`src/rtl/led_matrix_pkg.sv`:
```
// Shared constants, field positions and types for the LED matrix scanner.
package led_matrix_pkg;

  localparam int unsigned ROWS    = 16;
  localparam int unsigned COLS    = 8;

  localparam int unsigned RED_BIT = 9;
  localparam int unsigned GRN_BIT = 8;
  localparam int unsigned ROW_MSB = 6;
  localparam int unsigned ROW_LSB = 3;
  localparam int unsigned COL_MSB = 2;
  localparam int unsigned COL_LSB = 0;

  localparam int unsigned ROW_W   = ROW_MSB - ROW_LSB + 1;
  localparam int unsigned COL_W   = COL_MSB - COL_LSB + 1;

  typedef logic [ROW_W-1:0] row_t;
  typedef logic [COL_W-1:0] col_t;
  typedef logic [COLS-1:0]  col_bits_t;

  typedef enum logic {BLANK, DRIVE} scan_state_e;

  function automatic logic [ROWS-1:0] row_onehot(input row_t r);
    logic [ROWS-1:0] v;
    v    = '0;
    v[r] = 1'b1;
    return v;
  endfunction

endpackage

```
`src/rtl/led_frame_buffer.sv`:
```
// Capture and display banks; capture bits are set-only and move to the
// display bank (including a same-cycle write) on the swap strobe.
module led_frame_buffer
  import led_matrix_pkg::*;
(
  input  logic            CLK,
  input  logic            RST,
  input  row_t            wr_row,
  input  col_t            wr_col,
  input  logic            wr_red,
  input  logic            wr_grn,
  input  logic            swap,
  input  row_t            rd_row,
  output logic [2*COLS-1:0] rd_data
);

  logic [ROWS-1:0][COLS-1:0] cap_r_q, cap_g_q;
  logic [ROWS-1:0][COLS-1:0] dis_r_q, dis_g_q;
  logic [ROWS-1:0][COLS-1:0] cap_r_set, cap_g_set;

  always_comb begin
    cap_r_set = cap_r_q;
    cap_g_set = cap_g_q;
    if (wr_red) cap_r_set[wr_row][wr_col] = 1'b1;
    if (wr_grn) cap_g_set[wr_row][wr_col] = 1'b1;
  end

  always_ff @(posedge CLK or posedge RST) begin
    if (RST) begin
      cap_r_q <= '0;
      cap_g_q <= '0;
      dis_r_q <= '0;
      dis_g_q <= '0;
    end else if (swap) begin
      dis_r_q <= cap_r_set;
      dis_g_q <= cap_g_set;
      cap_r_q <= '0;
      cap_g_q <= '0;
    end else begin
      cap_r_q <= cap_r_set;
      cap_g_q <= cap_g_set;
    end
  end

  assign rd_data = {dis_r_q[rd_row], dis_g_q[rd_row]};

endmodule

```
`src/rtl/led_matrix_scanner.sv`:
```
// Collects pixel words per frame window and scans the displayed frame onto a
// 16x8 bi-colour matrix one row at a time with blanking between rows.
module led_matrix_scanner
  import led_matrix_pkg::*;
#(
  parameter int unsigned FRAME_LEN = 256128,
  parameter int unsigned ROW_DWELL = 2000,
  parameter int unsigned BLANK_LEN = 16
)(
  input  logic            CLK,
  input  logic            RST,
  input  logic [9:0]      PIXIN,
  output logic [ROWS-1:0] ROW_SEL,
  output logic [COLS-1:0] COL_R,
  output logic [COLS-1:0] COL_G,
  output logic            FRAME_DONE
);

  localparam int unsigned FC_W      = (FRAME_LEN > 1) ? $clog2(FRAME_LEN) : 1;
  localparam int unsigned DWELL_MAX = (ROW_DWELL > BLANK_LEN) ? ROW_DWELL : BLANK_LEN;
  localparam int unsigned DW_W      = (DWELL_MAX > 1) ? $clog2(DWELL_MAX) : 1;
  localparam logic [FC_W-1:0] FRAME_LAST = FC_W'(FRAME_LEN - 1);
  localparam logic [DW_W-1:0] BLANK_LAST = DW_W'(BLANK_LEN - 1);
  localparam logic [DW_W-1:0] DRIVE_LAST = DW_W'(ROW_DWELL - 1);

  logic [FC_W-1:0] frame_q;
  logic            swap;
  logic            frame_done_q;
  logic            pix_unused;

  scan_state_e     state_q, state_d;
  logic [DW_W-1:0] dwell_q, dwell_d;
  row_t            row_q, row_d, next_row;
  logic [ROWS-1:0] row_sel_q, row_sel_d;
  col_bits_t       col_r_q, col_r_d, col_g_q, col_g_d;
  logic [2*COLS-1:0] rd_data;

  assign pix_unused = PIXIN[7];
  assign swap       = (frame_q == FRAME_LAST);
  assign next_row   = row_q + 1'b1;

  always_ff @(posedge CLK or posedge RST) begin
    if (RST) begin
      frame_q      <= '0;
      frame_done_q <= 1'b0;
    end else begin
      frame_q      <= swap ? '0 : frame_q + 1'b1;
      frame_done_q <= swap;
    end
  end

  led_frame_buffer u_fb (
    .CLK     (CLK),
    .RST     (RST),
    .wr_row  (PIXIN[ROW_MSB:ROW_LSB]),
    .wr_col  (PIXIN[COL_MSB:COL_LSB]),
    .wr_red  (PIXIN[RED_BIT]),
    .wr_grn  (PIXIN[GRN_BIT]),
    .swap    (swap),
    .rd_row  (next_row),
    .rd_data (rd_data)
  );

  // Column bytes are latched only at BLANK exit, so a bank swap mid-row
  // cannot tear the row being driven.
  always_comb begin
    state_d   = state_q;
    dwell_d   = dwell_q + 1'b1;
    row_d     = row_q;
    row_sel_d = row_sel_q;
    col_r_d   = col_r_q;
    col_g_d   = col_g_q;
    case (state_q)
      BLANK: begin
        row_sel_d = '0;
        col_r_d   = '0;
        col_g_d   = '0;
        if (dwell_q == BLANK_LAST) begin
          state_d   = DRIVE;
          dwell_d   = '0;
          row_d     = next_row;
          row_sel_d = row_onehot(next_row);
          col_r_d   = rd_data[2*COLS-1:COLS];
          col_g_d   = rd_data[COLS-1:0];
        end
      end
      DRIVE: begin
        if (dwell_q == DRIVE_LAST) begin
          state_d   = BLANK;
          dwell_d   = '0;
          row_sel_d = '0;
          col_r_d   = '0;
          col_g_d   = '0;
        end
      end
      default: begin
        state_d = BLANK;
        dwell_d = '0;
      end
    endcase
  end

  always_ff @(posedge CLK or posedge RST) begin
    if (RST) begin
      state_q   <= BLANK;
      dwell_q   <= '0;
      row_q     <= '1;
      row_sel_q <= '0;
      col_r_q   <= '0;
      col_g_q   <= '0;
    end else begin
      state_q   <= state_d;
      dwell_q   <= dwell_d;
      row_q     <= row_d;
      row_sel_q <= row_sel_d;
      col_r_q   <= col_r_d;
      col_g_q   <= col_g_d;
    end
  end

  assign ROW_SEL    = row_sel_q;
  assign COL_R      = col_r_q;
  assign COL_G      = col_g_q;
  assign FRAME_DONE = frame_done_q;

endmodule

```
`config.mk`:
```
export PLATFORM = ihp-sg13g2
export DESIGN_NAME = led_matrix_scanner
export DESIGN_NICKNAME = d
export VERILOG_FILES = /design/src/rtl/led_matrix_pkg.sv /design/src/rtl/led_frame_buffer.sv /design/src/rtl/led_matrix_scanner.sv
export SDC_FILE = /design/constraint.sdc
export NUM_CORES = 1
export LEC_CHECK = 0
export BUFFER_PORTS_ARGS = -buffer_cell sg13g2_buf_4
export CAP_MARGIN = 20
export CELL_PAD_IN_SITES_DETAIL_PLACEMENT = 1
export CELL_PAD_IN_SITES_GLOBAL_PLACEMENT = 1
export CORE_MARGIN = 17
export CORE_UTILIZATION = 55
export DETAILED_ROUTE_END_ITERATION = 6
export GPL_TIMING_DRIVEN = 0
export PLACE_DENSITY_LB_ADDON = 0.1
export SLEW_MARGIN = 25
export SYNTH_ARGS = -nofsm -noshare
export SYNTH_HDL_FRONTEND = slang
export SYNTH_SLANG_ARGS = --single-unit
```
`constraint.sdc`:
```
create_clock -name CLK -period 19.55 [get_ports CLK]
set_input_delay 1.955 -clock CLK [delete_from_list [all_inputs] [get_ports CLK]]
set_output_delay 1.955 -clock CLK [all_outputs]
set_load 0.02 [all_outputs]
```
==> flow_summary.yaml, run 1 <==
synthesis:
  synth_area_leaders: "dfrbpq_1, o21ai_1, mux4_1"
  ys_seq_area_frac: 0.6360
  synth_cell_type_count: 33
  synth_compound_area_frac: 0.1203
  synth_fp_nets: 2151
  ys.warnings.count: 1
  yosys.area_share.simple: 0.1101
  syn_area_per_cell_um2: 20.85
  synth_xor_area_frac: 0.008787
  synth_area_um2: 44600
  synth_comb_area_leader: "compound AO/OA/AOI/OAI gates"
  synthCells: 2139
  synth-seq-cells: 579
  synth_most_common_cell: "dfrbpq_1"
  yosysTopAreaCell: "dfrbpq_1"
  synth_mux_area_frac: 0.06118
  netlist.area_leader.share: 0.6360
  yosys_most_used_dff: "dfrbpq_1"
  ys_top_cells_by_count: "dfrbpq_1, o21ai_1, nand2_1"
sta:
  period_needed_ns: 3.393
  tightest_slew_ns: 0.6978
  rsz0062_at_grt: "false"
  setup_violations: 0
  finClkSkew_ns: 0.008911
  holdWs_ns: 0.2817
  hold_viol: 0
  tns_ns: 0
  drv_fanout: 1
  max-slew-margin-rel: 0.7217
  final_max_slew_viol_count: 0
  fmax_mhz: 294.7
  fin_crit_sh: 0.1736
final_layout:
  area_growth_pct: 15.08
  n_antenna_cell: 0
  final_area_um2: 51330
  drive_gt1_frac: 0.1121
  instances_no_fill: 2515
  fin_nets: 2521
  nFillCells: 4420
worst_setup_path:
  critPathLaunchType: "input pin"
  crit_family: "buffers and inverters"
  startpoint: "PIXIN[0]"
  arrival_ns: 3.58
  timing.rr.end: "COL_R[2]"
  path_class: "in2reg"
  crit_slowest_cell: "buf_1"
  crit_top_cell: "buf_1"
  max_stage_delay_ns: 0.36
  crit_fanout: 8
  required_ns: 19.74
  r2r-start: "row_q[0]"
  worstSetupEndpointType: "flop"
  ff2ff_path_depth: 7
  path_cells: "buf_1 -> nand2_1 -> nor3_1 -> buf_1 -> buf_2 -> buf_1 -> a21oi_1 -> o21ai_1"
  rrSetupSlack_ns: 17.19
  cp_num_buf_inv: 4
clocking:
  ctsLongestPathBuffers: 3
  cts_buffers: 90
  clock-sinks: 579
  cts_root_buf: "buf_16"
  cts_setup_buffers: 0
  ctsHoldBuffers: 0
  ctsResizeCount: 0
  clkTransAtPathRegs_ns: 0.02
  clock_latency_ns: 0.33
  h-tree-depth: 4
  cts_tree: "done"
min_path:
  hold_path_end: "dwell_q[3]"
  hp-class: "reg2reg"
  hold_start: "dwell_q[3]"
  holdPathStages: 1
die:
  die_area_um2: 101600
  start_util: 0.5611
  tapCellCount: 0
  core_area_um2: 79490
  num_rows: 74
  io-pin-count: 45
  die_w_um: 318.8
  die_h_um: 318.8
grt:
  antenna_found_initial: 1
  grt_pass1_vias: 19020
  overflow: 0
  grt_use_total: 0.1449
  grt_pass1_wl_mm: 164.4
  grt_max_degree: 17
drt:
  route.metal3.wl_mm: 50.84
  wl_mm: 113.7
  drt-vias-per-instance: 7.293
  drtIter0Drc: 1298
  routedWlPerCell_um: 45.21
  drc_errors: 0
  antenna_left: 0
  drt_pass1_iterations: 5
  wl_metal2_mm: 57.72
  dr_wl_metal4_mm: 4.724
  highest_layer: "Metal5"
  vias: 18340
power_and_ir_drop:
  p_leak_nw: 1961
  vdd_drop_max_mv: 1.697
  powerDensity_nw_per_um2: 54.53
job:
  drv_cap: 0
placement:
  dp.cells: 2417
  routabilityCongestion: 0.4411
  hpwl_mm: 85.39
  portBuffers: 36
  dpl_cell_area_um2: 46880
outcome:
  status: "finished, violations left"
  failed_checks: "max-fanout violations"
==> metrics by stage <==
| stage | power (mW) | utilization | worst slack, ns |
|---|---|---|---|
| after detailed placement | 1.713 | 0.5898 | 15.85 |
| after global placement | 1.771 | 0.5677 | 3.929 |
| final | 2.799 | 0.6457 | 16.16 |
| after global routing | 2.849 | 0.6457 | 16.08 |
| after floorplan | 1.732 | - | 7.672 |
| after CTS | 2.790 | 0.6457 | 16.21 |
==> worst register-to-register path, delay by kind of cell, from the launching register on <==
family / cells / stage delay (ns)
buffers and inverters: 4 / 1.34
muxes: 1 / 0.47
AOI/OAI and AO/OA: 2 / 0.25
DFF: 1 / 0.18
==> cells by family after synthesis <==
logic type,after synthesis
AO/OA/AOI/OAI,585
XOR/XNOR,27
buffers and inverters,220
flip-flops,579
multiplexers,80
AND/OR/NAND/NOR,648
==> sequential cells by signal (all words and copies together), names as in the netlist, 4 cells and up <==
register      count
u_fb.cap_g_q    128
row_q             4
dwell_q          11
ROW_SEL          16
u_fb.dis_r_q    128
u_fb.dis_g_q    128
u_fb.cap_r_q    128
COL_G             8
COL_R             8
frame_q          18
==> report_power, final <==
part | internal (mW) | total (mW) | switching [mW]
sequential | 1.61 | 1.62 | 0.0121
combinational | 0.0208 | 0.0838 | 0.0628
clock | 0.727 | 1.09 | 0.364
total | 2.36 | 2.80 | 0.439
==> worst max-delay path by stage <==
stage | cells past startpoint | slack (ns) | to
after global routing | 8 | 16.08 | u_fb.dis_g_q[41]
final | 8 | 16.16 | u_fb.dis_g_q[57]
after floorplan | 1 | 7.67 | COL_G[0]
after global placement | 2 | 3.93 | dwell_q[3]
after CTS | 8 | 16.21 | u_fb.dis_g_q[57]
after detailed placement | 8 | 15.85 | u_fb.dis_g_q[57]
==> cell usage in the layout (no fill, tap or decap), types with 11 or more instances in the layout <==
master / count
xor2_1: 13
o21ai_1: 295
buf_2: 64
a22oi_1: 32
nor2_1: 290
a21oi_1: 257
buf_4: 97
nor3_1: 13
nand2b_1: 11
nand2_1: 292
xnor2_1: 14
buf_1: 308
buf_16: 115
mux2_1: 16
mux4_1: 64
dfrbpq_1: 579
==> cell type report <==
class,instances,area [um^2],share of cell area
buffer,211,2787,0.05430
clock buffer,98,4445,0.08661
inverter,9,48.99,0.0009545
multi-input combinational,1340,13400,0.2611
sequential,579,28360,0.5526
timing repair buffer,278,2279,0.04440
==> layer usage <==
layer   track usage  up-vias
Metal1            -     8588
Metal2       0.3542     9211
Metal3       0.2307      525
Metal4     0.006365       19
Metal5     0.001174        -
(Power assumes the default switching activity.)
==> run 2, diff against run 1 <==
Settings changed: CORE_UTILIZATION 55 to 51.
Clock period 19.55 ns to 3.2 ns, I/O delays scaled along.
==> flow_summary.yaml, run 2 (same netlist as run 1, synthesis figures left out) <==
outcome:
  status: "finished, violations left"
  failed_checks: "max-fanout violations"
final_layout:
  drive_gt1_frac: 0.1125
  n_antenna_cell: 0
  nFillCells: 4918
  layout_commonest_cell: "dfrbpq_1"
  fin_nets: 2521
  final_util: 0.5974
  area_growth_pct: 15.09
  seqCellArea_um2: 28360
  instances_no_fill: 2515
  layout_common_cells: "dfrbpq_1, buf_1, o21ai_1"
  multi_input_area_um2: 13400
  final_area_um2: 51330
clocking:
  clkTransAtPathRegs_ns: 0.02
  cts_root_buf: "buf_16"
  clock_latency_ns: 0.34
  ctsHoldBuffers: 0
  clock-sinks: 579
  ctsResizeCount: 0
  h-tree-depth: 4
  cts_buffers: 90
  cts_setup_buffers: 0
  ctsLongestPathBuffers: 3
  cts_tree: "done"
sta:
  setup_violations: 0
  holdWs_ns: 0.2788
  drv_fanout: 1
  hold_viol: 0
  tightest_slew_ns: 0.7496
  tns_ns: 0
  final_max_slew_viol_count: 0
  final.setup.worst_slack_ns: 0.8243
  max-slew-margin-rel: 0.7010
  period_needed_ns: 2.376
  fmax_mhz: 420.9
  finClkSkew_ns: 0.01288
  rsz0062_at_grt: "false"
  fin_crit_sh: 0.7424
worst_setup_path:
  required_ns: 3.40
  crit_top_cell: "buf_1"
  startpoint: "row_q[0]"
  cp_num_buf_inv: 4
  crit_family: "buffers and inverters"
  worstSetupEndpointType: "flop"
  path_cells: "buf_2 -> buf_1 -> buf_1 -> buf_1 -> mux4_1 -> a22oi_1 -> o21ai_1"
  path_class: "reg2reg"
  r2r-start: "row_q[0]"
  rrSetupSlack_ns: 0.82
  crit_fanout: 8
  crit_slowest_cell: "buf_1"
  critPathLaunchType: "flop"
  max_stage_delay_ns: 0.62
  arrival_ns: 2.58
placement:
  pre_cts_slack_ns: 0.7798
  dpl_cell_area_um2: 46890
  routabilityCongestion: 0.4373
  dp.cells: 2417
  portBuffers: 36
  hpwl_mm: 86.59
die:
  num_rows: 77
  die_area_um2: 108700
  die_w_um: 329.7
  start_util: 0.5191
  io-pin-count: 45
  tapCellCount: 0
  die_h_um: 329.7
  core_area_um2: 85920
drt:
  antenna_left: 0
  routedWlPerCell_um: 44.83
  drtIter0Drc: 1070
  vias: 17970
  drt-vias-per-instance: 7.146
  drc_errors: 0
  wl_mm: 112.7
  drt_pass1_iterations: 4
grt:
  grt_use_total: 0.1354
  grt_pass1_vias: 18880
  overflow: 0
  antenna_found_initial: 1
  grt_pass1_wl_mm: 162.0
  grt_max_degree: 17
power_and_ir_drop:
  finalPower_mw: 17.09
  vdd_drop_max_mv: 4.088
  powerDensity_nw_per_um2: 332.8
  p_leak_nw: 2372
min_path:
  hp-class: "reg2reg"
  hold_start: "frame_q[3]"
job:
  drv_cap: 0
[run 2: cell types whose count changed in the layout (fill, tap and decap cells not counted)]
cell	before	now
inv_1	9	8
inv_4	0	1
[run 2: final cells by class]
| cell class | count | share of cell area |
|---|---|---|
| Inverter | 9 | 0.001060 |
| Multi-Input combinational cell | 1340 | 0.2611 |
| Buffer | 211 | 0.05429 |
| Sequential cell | 579 | 0.5526 |
| Clock buffer | 98 | 0.08660 |
| Timing Repair Buffer | 278 | 0.04440 |
[run 2: report_power, final]
part,switching [mW],internal [mW]
registers,0.0690,9.83
logic,0.377,0.127
clock network,2.23,4.44
[run 2: routing by layer]
metal   GRT usage  wire (um)  vias to the layer above
Metal3     0.2257      51920                      379
Metal5          0         13                        -
Metal2     0.3198      57250                     8987
Metal1          -          -                     8604
Metal4   0.005058       3548                        2
[run 2: final timing paths]
check / endpoint / cells after the start
setup / recovery: COL_R[0] / 7
hold / removal: frame_q[3] / 1
setup reg to reg: COL_R[0] / 7
hold reg to reg: frame_q[3] / 1
max in group asynchronous: u_fb.cap_g_q[127] / 7
min in group asynchronous: u_fb.dis_r_q[116] / 5
[run 2: worst reg2reg max path: cells and delay by family (launching register included)]
family / cells / stage delay [ns]
compound gates: 2 / 0.25
buf+inv: 4 / 1.31
flops: 1 / 0.17
mux: 1 / 0.52
==> run 3, diff against run 2 <==
Settings changed: ABC_AREA set to 1, CORE_UTILIZATION 51 to 45.
Clock period 3.2 ns to 2.1 ns, I/O delays scaled along.
==> flow_summary.yaml, run 3 <==
clocking:
  cts_root_buf: "buf_16"
  cts_buffers: 90
  h-tree-depth: 4
  ctsLongestPathBuffers: 3
  clkTransAtPathRegs_ns: 0.02
  cts_tree: "done"
  clock-sinks: 579
  clock_latency_ns: 0.34
worst_setup_path:
  rrSetupSlack_ns: 0.07
  required_ns: 2.31
  path_class: "reg2reg"
  arrival_ns: 2.24
  max_stage_delay_ns: 0.30
  worstSetupEndpointType: "flop"
  crit_top_cell: "buf_1"
  critPathLaunchType: "flop"
  crit_slowest_cell: "nor4_2"
  crit_family: "buffers and inverters"
  path_cells: "buf_1 -> nor2_2 -> buf_1 -> buf_2 -> buf_1 -> buf_2 -> a22oi_1 -> a21oi_1 -> nor4_2 -> o21ai_1"
  crit_fanout: 8
  cp_num_buf_inv: 5
die:
  die_area_um2: 118700
  num_rows: 81
  tapCellCount: 0
  core_area_um2: 94940
  io-pin-count: 45
  start_util: 0.4569
  die_w_um: 344.5
  die_h_um: 344.5
synthesis:
  synth_area_um2: 43380
  ys_top_cells_by_count: "dfrbpq_1, nor2_1, nand2_1"
  synth_area_leaders: "dfrbpq_1, nor2_1, a21oi_1"
  synth_fp_nets: 2402
  yosysTopAreaCell: "dfrbpq_1"
  synth_most_common_cell: "dfrbpq_1"
  synthCells: 2390
  yosys_most_used_dff: "dfrbpq_1"
  syn_area_per_cell_um2: 18.15
  netlist.area_leader.share: 0.6539
  ys_seq_area_frac: 0.6539
  synth-seq-cells: 579
  ys.warnings.count: 1
  synth_cell_type_count: 24
final_layout:
  drive_gt1_frac: 0.09150
  final_area_um2: 50710
  area_growth_pct: 16.89
  layout_commonest_cell: "dfrbpq_1"
  n_antenna_cell: 0
  nFillCells: 5868
  layout_common_cells: "dfrbpq_1, nor2_1, buf_1"
  fin_nets: 2793
job:
  drv_cap: 0
grt:
  overflow: 0
  antenna_found_initial: 0
  grt_pass1_vias: 20740
  grt_use_total: 0.1333
  grt_max_degree: 17
  grt_pass1_wl_mm: 174.1
outcome:
  failed_checks: "max-fanout violations"
  status: "finished, violations left"
placement:
  dpl_cell_area_um2: 45800
  hpwl_mm: 96.47
  routabilityCongestion: 0.4740
  pre_cts_slack_ns: -0.5050
  portBuffers: 34
sta:
  final_max_slew_viol_count: 0
  drv_fanout: 1
  fin_crit_sh: 0.9659
  hold_viol: 0
  setup_violations: 0
  period_needed_ns: 2.028
  max-slew-margin-rel: 0.8297
  finClkSkew_ns: 0.008292
  final.setup.worst_slack_ns: 0.07156
  tightest_slew_ns: 0.4270
  rsz0062_at_grt: "true"
  fmax_mhz: 493.0
power_and_ir_drop:
  vdd_drop_max_mv: 8.903
  pwr-share-clk: 0.390
  switching_share: 0.1589
  p_leak_nw: 2900
  comb_power_share: 0.033
  powerDensity_nw_per_um2: 515.7
  p_int_mw: 21.99
  p_seq_frac: 0.577
  p_sw_mw: 4.155
drt:
  wl_mm: 122.2
  drt-vias-per-instance: 7.058
  drtIter0Drc: 1451
  routedWlPerCell_um: 43.85
  drt_pass1_iterations: 4
  drc_errors: 0
  antenna_left: 0
  vias: 19670
min_path:
  hp-class: "reg2reg"
## run 3: changes by cell type after synthesis, moves of 16 or more
cell and change:
a21oi_1 +69, buf_4 -59, buf_2 -42, mux4_1 -64
nand2_1 +40, buf_1 +114, a22oi_1 +96, inv_1 +32
nor2_1 +120, buf_16 -17, mux2_1 -16
## run 3: logic make-up (layout without fill, tap and decap cells)
logic type,Yosys count,in the layout,share of synthesized area
AND/OR/NAND/NOR,805,805,0.1391
AO/OA/AOI/OAI,747,747,0.1616
flip-flops,579,579,0.6539
buffers and inverters,246,643,0.04108
XOR/XNOR,13,13,0.004350
## run 3: final timing paths
kind,cells after the start,startpoint,end
min,1,dwell_q[0],dwell_q[0]
max reg2reg,10,row_q[1],COL_G[0]
max in group asynchronous,9,RST,u_fb.cap_g_q[63]
max,10,row_q[1],COL_G[0]
min in group asynchronous,5,RST,u_fb.dis_r_q[6]
min reg2reg,1,dwell_q[0],dwell_q[0]
## run 3: what timing repair did
item	4_1_cts	5_1_grt
setup buffers	0	1
setup endpoints to repair	320	319
hold buffers	0	0
gates resized for setup	57	49
pin swaps	0	4
## run 3: layout make-up
cell class / instances / area, um^2 / area share
sequential: 579 / 28360 / 0.5594
multi-input combinational: 1565 / 13520 / 0.2666
clock buffer: 98 / 4445 / 0.08766
timing repair buffer: 299 / 2567 / 0.05063
buffer: 205 / 1579 / 0.03113
inverter: 41 / 235.9 / 0.004651
## run 3: layer usage
layer | vias up | GRT usage | routed length [um]
Metal2 | 9738 | 0.3135 | 60580
Metal4 | 6 | 0.01054 | 5882
Metal3 | 555 | 0.2189 | 55700
Metal5 | - | 0.00008662 | 48
Metal1 | 9371 | - | -
## run 3: through the flow
stage,hold WS (ns),power (mW),TNS (ns),util,cells
final,0.2660,26.15,0,0.5341,2787
after detailed placement,0.2645,16.04,-52.31,0.4825,2688
after global placement,0.2559,15.99,-133.75,0.4623,2424
after CTS,0.2495,26.15,0,0.5317,2786
after floorplan,0.2460,15.73,0,-,2390
after global routing,0.2546,26.66,-0.02061,0.5341,2787
## run 3: power groups by stage
| stage | clock network, mW | logic (mW) | registers, mW |
|---|---|---|---|
| final | 10.2 | 0.871 | 15.1 |
| after global routing | 10.6 | 0.969 | 15.1 |
| after CTS | 10.2 | 0.860 | 15.1 |
| after detailed placement | 0 | 0.854 | 15.2 |
| after global placement | 0 | 0.740 | 15.2 |
| after floorplan | 0 | 0.537 | 15.2 |
